--- config.mk ---
export PLATFORM = asap7
export DESIGN_NAME = priority_decoder
export DESIGN_NICKNAME = d
export VERILOG_FILES = /design/src/rtl/priority_decoder.sv
export SDC_FILE = /design/constraint.sdc
export NUM_CORES = 1
export LEC_CHECK = 0
export BUFFER_PORTS_ARGS = -buffer_cell BUFx4_ASAP7_75t_R
export CORE_MARGIN = 1
export CORE_UTILIZATION = 35
export CORNER = BC
export DETAILED_ROUTE_END_ITERATION = 8
export GPL_TIMING_DRIVEN = 0
export PLACE_DENSITY_LB_ADDON = 0.1
export SETUP_SLACK_MARGIN = 20.0
export SLEW_MARGIN = 40
export SYNTH_ARGS = -nofsm -noshare
export SYNTH_HDL_FRONTEND = slang
export SYNTH_SLANG_ARGS = --single-unit
--- constraint.sdc ---
# times in ps, capacitances in fF
create_clock -name clk -period 260 [get_ports clk]
set_input_delay 0 -clock clk [delete_from_list [all_inputs] [get_ports clk]]
set_output_delay 0 -clock clk [all_outputs]
set_load 1 [all_outputs]
--- src/rtl/priority_decoder.sv ---
// Buffered 2-to-4 priority decoder: a 2-deep FIFO of {x,y,z} codes feeds a
// one-hot decoder, with saturating per-line and idle pop counters.
module priority_decoder #(
    parameter int CNT_W = 8
) (
    input  logic             clk,
    input  logic             rst_n,
    input  logic             in_valid,
    output logic             in_ready,
    input  logic             x,
    input  logic             y,
    input  logic             z,
    output logic             out_valid,
    input  logic             out_ready,
    output logic             D0,
    output logic             D1,
    output logic             D2,
    output logic             D3,
    input  logic             clr_cnt,
    input  logic [2:0]       cnt_sel,
    output logic [CNT_W-1:0] cnt_val
);

    localparam logic [CNT_W-1:0] CNT_ONE = CNT_W'(1);

    function automatic logic [CNT_W-1:0] sat_inc(input logic [CNT_W-1:0] v);
        return (&v) ? v : v + CNT_ONE;
    endfunction

    logic [2:0]       fifo_mem [2];
    logic             wr_ptr;
    logic             rd_ptr;
    logic [1:0]       count;
    logic             rdy_q;
    logic [CNT_W-1:0] cnt [5];

    logic       push;
    logic       pop;
    logic [2:0] head;
    logic [2:0] pop_idx;
    logic [3:0] lines;

    assign in_ready  = rdy_q && (count != 2'd2);
    assign out_valid = (count != 2'd0);
    assign push      = in_valid && in_ready;
    assign pop       = out_valid && out_ready;
    assign head      = fifo_mem[rd_ptr];
    // Idle codes (z=0) land in slot 4 so their x/y bits never touch a line counter.
    assign pop_idx   = head[0] ? {1'b0, head[2:1]} : 3'd4;

    always_comb begin
        lines = 4'b0000;
        if (out_valid && head[0]) begin
            lines = 4'b0001 << head[2:1];
        end
    end

    assign D0 = lines[0];
    assign D1 = lines[1];
    assign D2 = lines[2];
    assign D3 = lines[3];

    // Payload storage carries no reset; the pointers alone define what is valid.
    always_ff @(posedge clk) begin
        if (push) begin
            fifo_mem[wr_ptr] <= {x, y, z};
        end
    end

    always_ff @(posedge clk) begin
        if (!rst_n) begin
            wr_ptr <= 1'b0;
            rd_ptr <= 1'b0;
            count  <= 2'd0;
            rdy_q  <= 1'b0;
        end else begin
            rdy_q <= 1'b1;
            if (push) begin
                wr_ptr <= ~wr_ptr;
            end
            if (pop) begin
                rd_ptr <= ~rd_ptr;
            end
            case ({push, pop})
                2'b10:   count <= count + 2'd1;
                2'b01:   count <= count - 2'd1;
                default: count <= count;
            endcase
        end
    end

    always_ff @(posedge clk) begin
        if (!rst_n) begin
            for (int i = 0; i < 5; i++) begin
                cnt[i] <= '0;
            end
        end else if (clr_cnt) begin
            for (int i = 0; i < 5; i++) begin
                cnt[i] <= '0;
            end
        end else if (pop) begin
            for (int i = 0; i < 5; i++) begin
                if (pop_idx == 3'(i)) begin
                    cnt[i] <= sat_inc(cnt[i]);
                end
            end
        end
    end

    always_comb begin
        cnt_val = '0;
        case (cnt_sel)
            3'd0:    cnt_val = cnt[0];
            3'd1:    cnt_val = cnt[1];
            3'd2:    cnt_val = cnt[2];
            3'd3:    cnt_val = cnt[3];
            3'd4:    cnt_val = cnt[4];
            default: cnt_val = '0;
        endcase
    end

endmodule

==> flow_metrics.env, run 1 <==
export IMPL_maxCapViolCount=0
export IMPL_dieArea_um2=187
export IMPL_path_cells="AND2x4 > INVx5 > AND4x2 > BUFx2 > BUFx2 > NAND2x1 > AOI22x1"
export IMPL_synth_seq_cells=52
export IMPL_syn_cell_area_um2=47.8
export IMPL_ys_flop_type="DFFHQNx1"
export IMPL_fmax_mhz=4400
export IMPL_drv_slew=0
export IMPL_ant_nets=0
export IMPL_cpMaxStageDelayCell="DFFHQNx1"
export IMPL_m2Wirelength_um=474
export IMPL_postLayoutCellArea_um2=54.6
export IMPL_syn_nets=406
export IMPL_clkSinkCount=52
export IMPL_antennaDiodeCount=0
export IMPL_end_kind="flip-flop"
export IMPL_critical_path_arrival_ps=263
export IMPL_pre_cts_ws_ps=35.1
export IMPL_regArea_um2=15.2
export IMPL_synth_cell_types=38
export IMPL_tightest_slew_ps=69.6
export IMPL_nets=453
export IMPL_hold_viol=0
export IMPL_die_w_um=13.7
export IMPL_p_leak_nw=33.4
export IMPL_holdWs_ps=3.66
export IMPL_period_share_pct=87.4
export IMPL_hp_class="in2reg"
export IMPL_place_hpwl_um=807
export IMPL_io_buffers=21
export IMPL_place_congestion=0.557
export IMPL_rsz0062_at_grt="no"
export IMPL_clk_latency_ps=46
export IMPL_viasPerCell=7.06
export IMPL_multi_input_area_um2=28.8
export IMPL_drc=0
export IMPL_slowest_delay_ps=56
export IMPL_r2r_slack_ps=33
export IMPL_ys_seq_area_share_pct=31.7
export IMPL_ys_async_sr_fraction_pct=0
export IMPL_ir_drop_mv=3.21
export IMPL_crit_path_max_fanout=10
export IMPL_layout_min_cycle_time_ps=227
export IMPL_grt_pass1_wl_mm=1.70
export IMPL_hp_start="in_valid"
export IMPL_startpoint_type="flip-flop"
export IMPL_clockRootBuffer="BUFx4"
export IMPL_yosys_area_share_adder_pct=0
export IMPL_cts_path_max_buffers=2
export IMPL_highest_layer="M5"
export IMPL_boundaryPins=25
export IMPL_critPathRequiredTime_ps=296
export IMPL_hold_path_depth=5
export IMPL_fin_ws_ps=32.7
export IMPL_r2r_start="count[1]"
export IMPL_outcome="finished clean"
export IMPL_wl_per_cell_um=2.07
export IMPL_slew_headroom_pct=78.2
export IMPL_final_common_cell="INVx1"
export IMPL_htree_levels=2
export IMPL_drt_iter0_markers=71
export IMPL_clkTransAtPathRegs_ps=24
export IMPL_final_cell_mix="INVx1, DFFHQNx1, AO21x1, BUFx2, AND2x2"
export IMPL_startpoint="count[1]"
export IMPL_m4_length_um=49
export IMPL_synthSimpleGateAreaFrac_pct=27.8
export IMPL_drt_first_pass_iters=4
export IMPL_setup_viol=0
export IMPL_overflow=0
export IMPL_r2r_cells=7
export IMPL_cts_tree="done"
export IMPL_nFillCells=705
export IMPL_powerDensity_nw_per_um2=12600
export IMPL_rows=42
export IMPL_start_util_pct=36.3
export IMPL_synth_comb_area_leader="compound AO/OA/AOI/OAI gates"
export IMPL_wirelength_mm=1.09
export IMPL_clock_skew_ps=3.51
export IMPL_critPathKind="reg2reg"
export IMPL_grt_start_max_net_pins=17
export IMPL_core_um2=132
export IMPL_ys_warn_count=1
export IMPL_syn_to_final_growth_pct=14.2
export IMPL_numCtsBuffers=5
export IMPL_die_y_um=13.7
export IMPL_syn_area_per_cell_um2=0.121
export IMPL_drive_above_1_share_pct=33.2
export IMPL_route_m3_wl_um=549
export IMPL_synth_xor_area_share_pct=1.01
export IMPL_grt_usage_pct=7.07
export IMPL_crit_path_frequent_cell="BUFx2"
export IMPL_r2r_end="cnt[0][5]"
export IMPL_synth_compound_area_share_pct=31.5
export IMPL_grt_pass1_vias=3525
export IMPL_post_dp_cell_area_um2=52.4
export IMPL_holdPathEnd="count[1]"
export IMPL_timing_setup_tns_ps=0
export IMPL_syn_instance_count=395
export IMPL_vias=3721
## kinds of logic (layout without fill, tap and decap cells)
logic type | count (synthesis) | after routing
AO/OA/AOI/OAI | 126 | 126
XOR/XNOR | 3 | 3
buffers and inverters | 72 | 120
flip-flops | 52 | 52
AND/OR/NAND/NOR | 142 | 142
## how the worst max path moves through the flow
stage / end / slack, ps / depth (start not counted)
after floorplan: cnt[0][4] / 57 / 7
after global placement: cnt[0][4] / 35 / 6
after detailed placement: cnt[0][4] / 35 / 6
after CTS: cnt[0][5] / 35 / 7
after global routing: cnt[0][5] / 27 / 7
final: cnt[0][5] / 33 / 7
## stage by stage
stage | power [mW] | utilization (%) | cells
3_3_place_gp | 0.519 | 39.8 | 500
3_5_place_dp | 0.519 | 39.8 | 500
5_1_grt | 0.707 | 41.5 | 527
2_1_floorplan | 0.486 | - | 395
4_1_cts | 0.691 | 41.5 | 527
6_report | 0.687 | 41.5 | 527
## flip-flops by register name, summed over array words and instances (netlist names), named ones only
name,flops
rdy_q,1
wr_ptr,1
count,2
cnt,40
rd_ptr,1
fifo_mem,6
## synthesized netlist by cell type, types with 2 or more instances
cell type	n	area (um^2)
INVx1	53	2.32
DFFHQNx1	52	15.2
AO21x1	40	3.50
AND2x2	31	2.71
OR3x1	27	2.36
NAND2x1	17	1.49
AND3x1	15	1.31
BUFx2	14	1.02
NOR2x1	14	1.22
AO221x1	13	1.90
AO32x1	13	1.52
OA21x2	12	1.22
OR4x1	11	1.12
AOI21x1	10	1.17
OR2x2	10	0.875
OA22x2	8	1.17
OAI22x1	7	1.02
OAI21x1	6	0.700
OA211x2	5	0.583
AND4x1	4	0.408
AND5x1	4	0.467
AOI22x1	4	0.583
OR5x1	4	0.467
AO211x2	3	0.700
XNOR2x2	3	0.481
AO31x2	2	0.467
BUFx3	2	0.175
## cell type report
class                      instances  area share [%]
clock inverter                     2           0.321
clock buffer                       6            1.15
sequential                        52            27.8
buffer                            17            2.46
inverter                          55            4.54
tap                               84            4.49
multi-input combinational        271            52.8
timing repair buffer              40            6.47
## report_power, final
part	leakage [nW]	total (mW)	switching, mW	internal (mW)
clock network	0.598	0.170	0.109	0.0613
registers	8.43	0.334	0.0154	0.319
logic	24.4	0.182	0.0892	0.0927
## worst max-delay path, delay by kind of cell, from the launching register on
kind,cells,cell delay [ps]
and+or+nand+nor,3,74
buffers and inverters,3,69
DFF,1,56
AOI/OAI and AO/OA,1,11
## repair_timing
item | 4_1_cts | 5_1_grt
resized for setup | 0 | 0
setup buffers | 0 | 0
endpoints found under the hold margin | 13 | 0
hold buffers | 19 | 0
## metal layers
layer	GRT usage (%)	vias up
M1	-	1517
M2	15.8	2060
M3	14.6	126
M4	2.08	18
M5	1.67	0
M6	0	0
M7	0	-
Note: power is estimated with default switching activity, not from simulation.
==> inputs of run 2 (changes only) <==
--- a/config.mk
+++ b/config.mk
@@ -5,6 +5,7 @@
 export SDC_FILE = /design/constraint.sdc
 export NUM_CORES = 1
 export LEC_CHECK = 0
+export ABC_AREA = 1
 export BUFFER_PORTS_ARGS = -buffer_cell BUFx4_ASAP7_75t_R
 export CORE_MARGIN = 1
 export CORE_UTILIZATION = 35
==> flow_metrics.env, run 2 <==
export IMPL_outcome="finished clean"
export IMPL_ant_nets=0
export IMPL_core_um2=150
export IMPL_ctsResizeCount=0
export IMPL_fin_ws_ps=37.4
export IMPL_grt_usage_pct=6.42
export IMPL_period_share_pct=85.6
export IMPL_reg_largest_list="cnt: 40 flops, fifo_mem: 6 flops, count: 2 flops"
export IMPL_multi_input_area_um2=34.9
export IMPL_die_y_um=14.4
export IMPL_end_kind="flip-flop"
export IMPL_post_cts_setup_buffer_count=0
export IMPL_antennaDiodeCount=0
export IMPL_fmax_mhz=4490
export IMPL_top_register="cnt"
export IMPL_clkSinkCount=52
export IMPL_nFillCells=782
export IMPL_ys_warn_count=1
export IMPL_crit_path_max_fanout=8
export IMPL_startpoint_type="flip-flop"
export IMPL_synth_top_cells_by_count="NAND2x1, NOR2x1, INVx1"
export IMPL_htree_levels=2
export IMPL_hp_class="in2reg"
export IMPL_maxCapViolCount=0
export IMPL_boundaryPins=25
export IMPL_layout_min_cycle_time_ps=223
export IMPL_clkTransAtPathRegs_ps=23
export IMPL_nets=529
export IMPL_ys_seq_area_share_pct=28.2
export IMPL_drive_above_1_share_pct=23.3
export IMPL_critical_path_arrival_ps=267
export IMPL_grt_start_max_net_pins=17
export IMPL_post_dp_cell_area_um2=58.8
export IMPL_slew_headroom_pct=75.7
export IMPL_final_cell_mix="NAND2x1, NOR2x1, INVx1, DFFHQNx1, OAI21x1"
export IMPL_tightest_slew_ps=77.8
export IMPL_die_w_um=14.4
export IMPL_viasPerCell=5.95
export IMPL_ir_drop_mv=4.74
export IMPL_numCtsBuffers=5
export IMPL_overflow=0
export IMPL_place_hpwl_um=807
export IMPL_drv_slew=0
export IMPL_cts_tree="done"
export IMPL_timing_setup_tns_ps=0
export IMPL_io_buffers=24
export IMPL_ys_async_sr_fraction_pct=0
export IMPL_syn_cell_area_um2=53.7
export IMPL_drt_iter0_markers=44
export IMPL_critPathRequiredTime_ps=305
export IMPL_postLayoutCellArea_um2=61.3
export IMPL_vias=3623
export IMPL_syn_area_per_cell_um2=0.115
export IMPL_clk_latency_ps=46
export IMPL_regArea_um2=15.2
export IMPL_final_common_cell="NAND2x1"
export IMPL_ctsHoldBuffers=19
export IMPL_post_place_cells=582
export IMPL_yosysTopAreaCellShare_pct=28.2
export IMPL_dieArea_um2=207
export IMPL_wl_per_cell_um=1.71
export IMPL_grt_pass1_vias=3586
export IMPL_rows=45
export IMPL_pre_cts_ws_ps=33.4
export IMPL_setup_viol=0
export IMPL_place_congestion=0.538
export IMPL_clock_skew_ps=3.48
export IMPL_instances_no_fill=609
export IMPL_critPathKind="reg2reg"
export IMPL_start_util_pct=35.9
export IMPL_largest_reg_flops=40
export IMPL_drc=0
export IMPL_ys_flop_type="DFFHQNx1"
export IMPL_grt_pass1_wl_mm=1.71
export IMPL_powerDensity_nw_per_um2=14100
export IMPL_ys_top_cells_by_area="DFFHQNx1, NAND2x1, NOR2x1"
export IMPL_synth_cell_types=23
export IMPL_drt_first_pass_iters=3
export IMPL_p_leak_nw=37.8
export IMPL_syn_instance_count=468
export IMPL_syn_nets=479
export IMPL_hold_viol=0
export IMPL_synth_seq_cells=52
export IMPL_yosysMostFrequentCell="NAND2x1"
export IMPL_rsz0062_at_grt="no"
export IMPL_yosysTopAreaCell="DFFHQNx1"
export IMPL_wirelength_mm=1.04
export IMPL_cts_path_max_buffers=2
export IMPL_syn_to_final_growth_pct=14.0
export IMPL_clockRootBuffer="BUFx4"
## run 2: metrics by stage
step	util [%]	hold slack [ps]	total power, mW
after floorplan	-	-9.20	0.608
after global placement	39.3	9.71	0.656
after detailed placement	39.3	9.71	0.657
after CTS	41.0	3.38	0.872
after global routing	41.0	3.40	0.895
final	41.0	5.45	0.862
## run 2: area by class of cell
type	instances	share of cell area, %
multi-input cells	341	57.0
repair buffers	43	6.26
well taps	90	4.28
inverters	68	5.00
clock buffers	7	1.59
plain buffers	7	0.976
flip-flops and latches	52	24.8
clock inverters	1	0.167
## run 2: per-layer routing
metal  track usage [%]  share of wire (%)  up-vias  routed length (um)
M1                   -                  -     1575                   -
M2                14.5                 44     1943                 458
M3                13.2                 49       84                 514
M4                1.57                3.8       21                  40
M5                1.74                2.9        0                  30
M6                   0                  0        0                   0
M7                   0                  0        -                   0
## run 2: where the power goes
part,leakage (nW),total (mW),internal (mW),switching [mW]
Clock,0.919,0.211,0.102,0.109
Combinational,28.5,0.276,0.110,0.166
Sequential,8.40,0.375,0.348,0.0273
## run 2: cell families (layout without fill, tap and decap cells)
logic type | Yosys count | in the layout | synth area share, %
buffers and inverters | 75 | 126 | 6.81
XOR/XNOR | 15 | 15 | 4.48
AND/OR/NAND/NOR | 243 | 243 | 43.7
AO/OA/AOI/OAI | 83 | 83 | 16.8
flip-flops | 52 | 52 | 28.2
## run 2: worst paths after layout
kind | from | endpoint | slack (ps) | cells after the start
hold / removal | y | fifo_mem[0][1] | 5 | 5
setup reg to reg | count[0] | cnt[0][5] | 37 | 7
setup / recovery | count[0] | cnt[0][5] | 37 | 7
hold reg to reg | fifo_mem[1][0] | fifo_mem[1][0] | 38 | 1
## run 2: worst max-delay path, stage by stage (launching register included)
cell,delay [ps]
DFFHQNx1,53
AND2x2,28
NOR2x2,17
NAND2x2,11
OAI21x1,39
OAI21x1,43
NOR2x1,16
NOR2x1,9
==> inputs of run 3 (changes only) <==
--- a/config.mk
+++ b/config.mk
@@ -12,6 +12,7 @@
 export CORNER = BC
 export DETAILED_ROUTE_END_ITERATION = 8
 export GPL_TIMING_DRIVEN = 0
+export MAX_ROUTING_LAYER = M5
 export PLACE_DENSITY_LB_ADDON = 0.1
 export SETUP_SLACK_MARGIN = 20.0
 export SLEW_MARGIN = 40
==> flow_metrics.env, run 3 (synthesized netlist as in run 2, its figures left out) <==
export IMPL_final_common_cell="NAND2x1"
export IMPL_setup_viol=0
export IMPL_p_switching_mw=0.303
export IMPL_tightest_slew_ps=77.4
export IMPL_drv_slew=0
export IMPL_clkSinkCount=52
export IMPL_cts_path_max_buffers=2
export IMPL_crit_path_max_fanout=8
export IMPL_holdWs_ps=5.64
export IMPL_drt_first_pass_iters=4
export IMPL_dieArea_um2=207
export IMPL_r2r_cells=7
export IMPL_p_leak_nw=37.8
export IMPL_nets=529
export IMPL_wirelength_mm=1.04
export IMPL_largest_reg_flops=40
export IMPL_clockRootBuffer="BUFx4"
export IMPL_regArea_um2=15.2
export IMPL_io_buffers=24
export IMPL_overflow=0
export IMPL_top_register="cnt"
export IMPL_hp_start="y"
export IMPL_p_int_mw=0.560
export IMPL_layout_min_cycle_time_ps=222
export IMPL_grt_pass1_vias=3575
export IMPL_highest_layer="M5"
export IMPL_die_w_um=14.4
export IMPL_seqPwrFrac_pct=43.5
export IMPL_clkTransAtPathRegs_ps=23
export IMPL_place_hpwl_um=807
export IMPL_syn_to_final_growth_pct=14.0
export IMPL_drt_iter0_markers=50
export IMPL_timing_setup_tns_ps=0
export IMPL_vias=3629
export IMPL_die_y_um=14.4
export IMPL_fmax_mhz=4500
export IMPL_r2r_start="count[0]"
export IMPL_htree_levels=2
export IMPL_drc=0
export IMPL_end_kind="flip-flop"
export IMPL_rsz0062_at_grt="no"
export IMPL_startpoint_type="flip-flop"
export IMPL_outcome="finished clean"
export IMPL_grt_usage_pct=8.34
export IMPL_critPathKind="reg2reg"
export IMPL_path_buf_inv=0
export IMPL_maxCapViolCount=0
export IMPL_ir_drop_mv=4.74
export IMPL_core_um2=150
export IMPL_m2Wirelength_um=456
export IMPL_cpMaxStageDelayCell="DFFHQNx1"
export IMPL_critical_path_arrival_ps=267
export IMPL_wl_per_cell_um=1.71
export IMPL_drive_above_1_share_pct=23.3
export IMPL_clk_latency_ps=46
export IMPL_rows=45
export IMPL_pwr_share_clk_pct=24.5
export IMPL_reg_largest_list="cnt: 40 flops, fifo_mem: 6 flops, count: 2 flops"
export IMPL_start_util_pct=35.9
export IMPL_powerDensity_nw_per_um2=14100
export IMPL_ant_nets=0
export IMPL_crit_family="compound AO/OA/AOI/OAI gates"
export IMPL_ctsHoldBuffers=19
export IMPL_hp_class="in2reg"
export IMPL_startpoint="count[0]"
export IMPL_power_frac_comb_pct=32.0
export IMPL_slowest_delay_ps=53
export IMPL_antennaDiodeCount=0
export IMPL_slew_headroom_pct=75.8
export IMPL_path_cells="AND2x2 > NOR2x2 > NAND2x2 > OAI21x1 > OAI21x1 > NOR2x1 > NOR2x1"
export IMPL_cts_tree="done"
export IMPL_multi_input_area_um2=34.9
export IMPL_post_cts_setup_buffer_count=0
export IMPL_grt_pass1_wl_mm=1.70
export IMPL_m4_length_um=39
export IMPL_ctsResizeCount=0
export IMPL_route_m3_wl_um=523
export IMPL_clock_skew_ps=3.41
export IMPL_critPathRequiredTime_ps=305
export IMPL_period_share_pct=85.4
export IMPL_nFillCells=782
export IMPL_boundaryPins=25
export IMPL_final_cell_mix="NAND2x1, NOR2x1, INVx1, DFFHQNx1, OAI21x1"
export IMPL_hold_viol=0
export IMPL_grt_start_max_net_pins=17
export IMPL_switching_share_pct=35.1
export IMPL_place_congestion=0.579
export IMPL_numCtsBuffers=5
export IMPL_viasPerCell=5.96
export IMPL_hold_path_depth=5
export IMPL_cp_depth=7
-- run 3: power by group through the flow --
stage / Combinational (mW) / Clock [mW] / Sequential [mW]
finish: 0.276 / 0.211 / 0.375
CTS: 0.280 / 0.216 / 0.376
detailed placement: 0.269 / 0 / 0.388
global placement: 0.268 / 0 / 0.388
global route: 0.293 / 0.224 / 0.378
floorplan: 0.223 / 0 / 0.386
-- run 3: worst min-delay path, delay by kind of cell --
| family | cells | cell delay (ps) |
|---|---|---|
| buf+inv | 3 | 41 |
| compound gates | 1 | 12 |
| simple gates | 1 | 11 |
-- run 3: final cells by class --
| cell class | count | share of cell area, % |
|---|---|---|
| Tap cell | 90 | 4.28 |
| Timing Repair Buffer | 43 | 6.26 |
| Buffer | 7 | 0.976 |
| Inverter | 68 | 5.00 |
| Sequential cell | 52 | 24.8 |
| Multi-Input combinational cell | 341 | 57.0 |
| Clock buffer | 7 | 1.59 |
| Clock inverter | 1 | 0.167 |
-- run 3: path summary, 6_finish.rpt --
| check | endpoint | slack (ps) |
|---|---|---|
| max | cnt[0][5] | 38 |
| min | fifo_mem[0][1] | 6 |
| max reg2reg | cnt[0][5] | 38 |
| min reg2reg | fifo_mem[1][0] | 37 |
-- run 3: metal layers --
layer | global-route usage, % | vias to the layer above
M1 | - | 1575
M2 | 14.5 | 1950
M3 | 13.4 | 85
M4 | 1.53 | 19
M5 | 1.52 | 0
M6 | - | 0
M7 | - | -
-- run 3: per-stage QoR --
stage	setup WS [ps]	instance area (um^2)	power (mW)	cells	util [%]
final	37.9	61.3	0.863	609	41.0
after global routing	26.1	61.3	0.895	609	41.0
after CTS	36.9	61.3	0.872	609	41.0
after detailed placement	33.4	58.8	0.657	582	39.3
after global placement	32.7	58.8	0.656	582	39.3
after floorplan	57.2	53.7	0.608	468	-
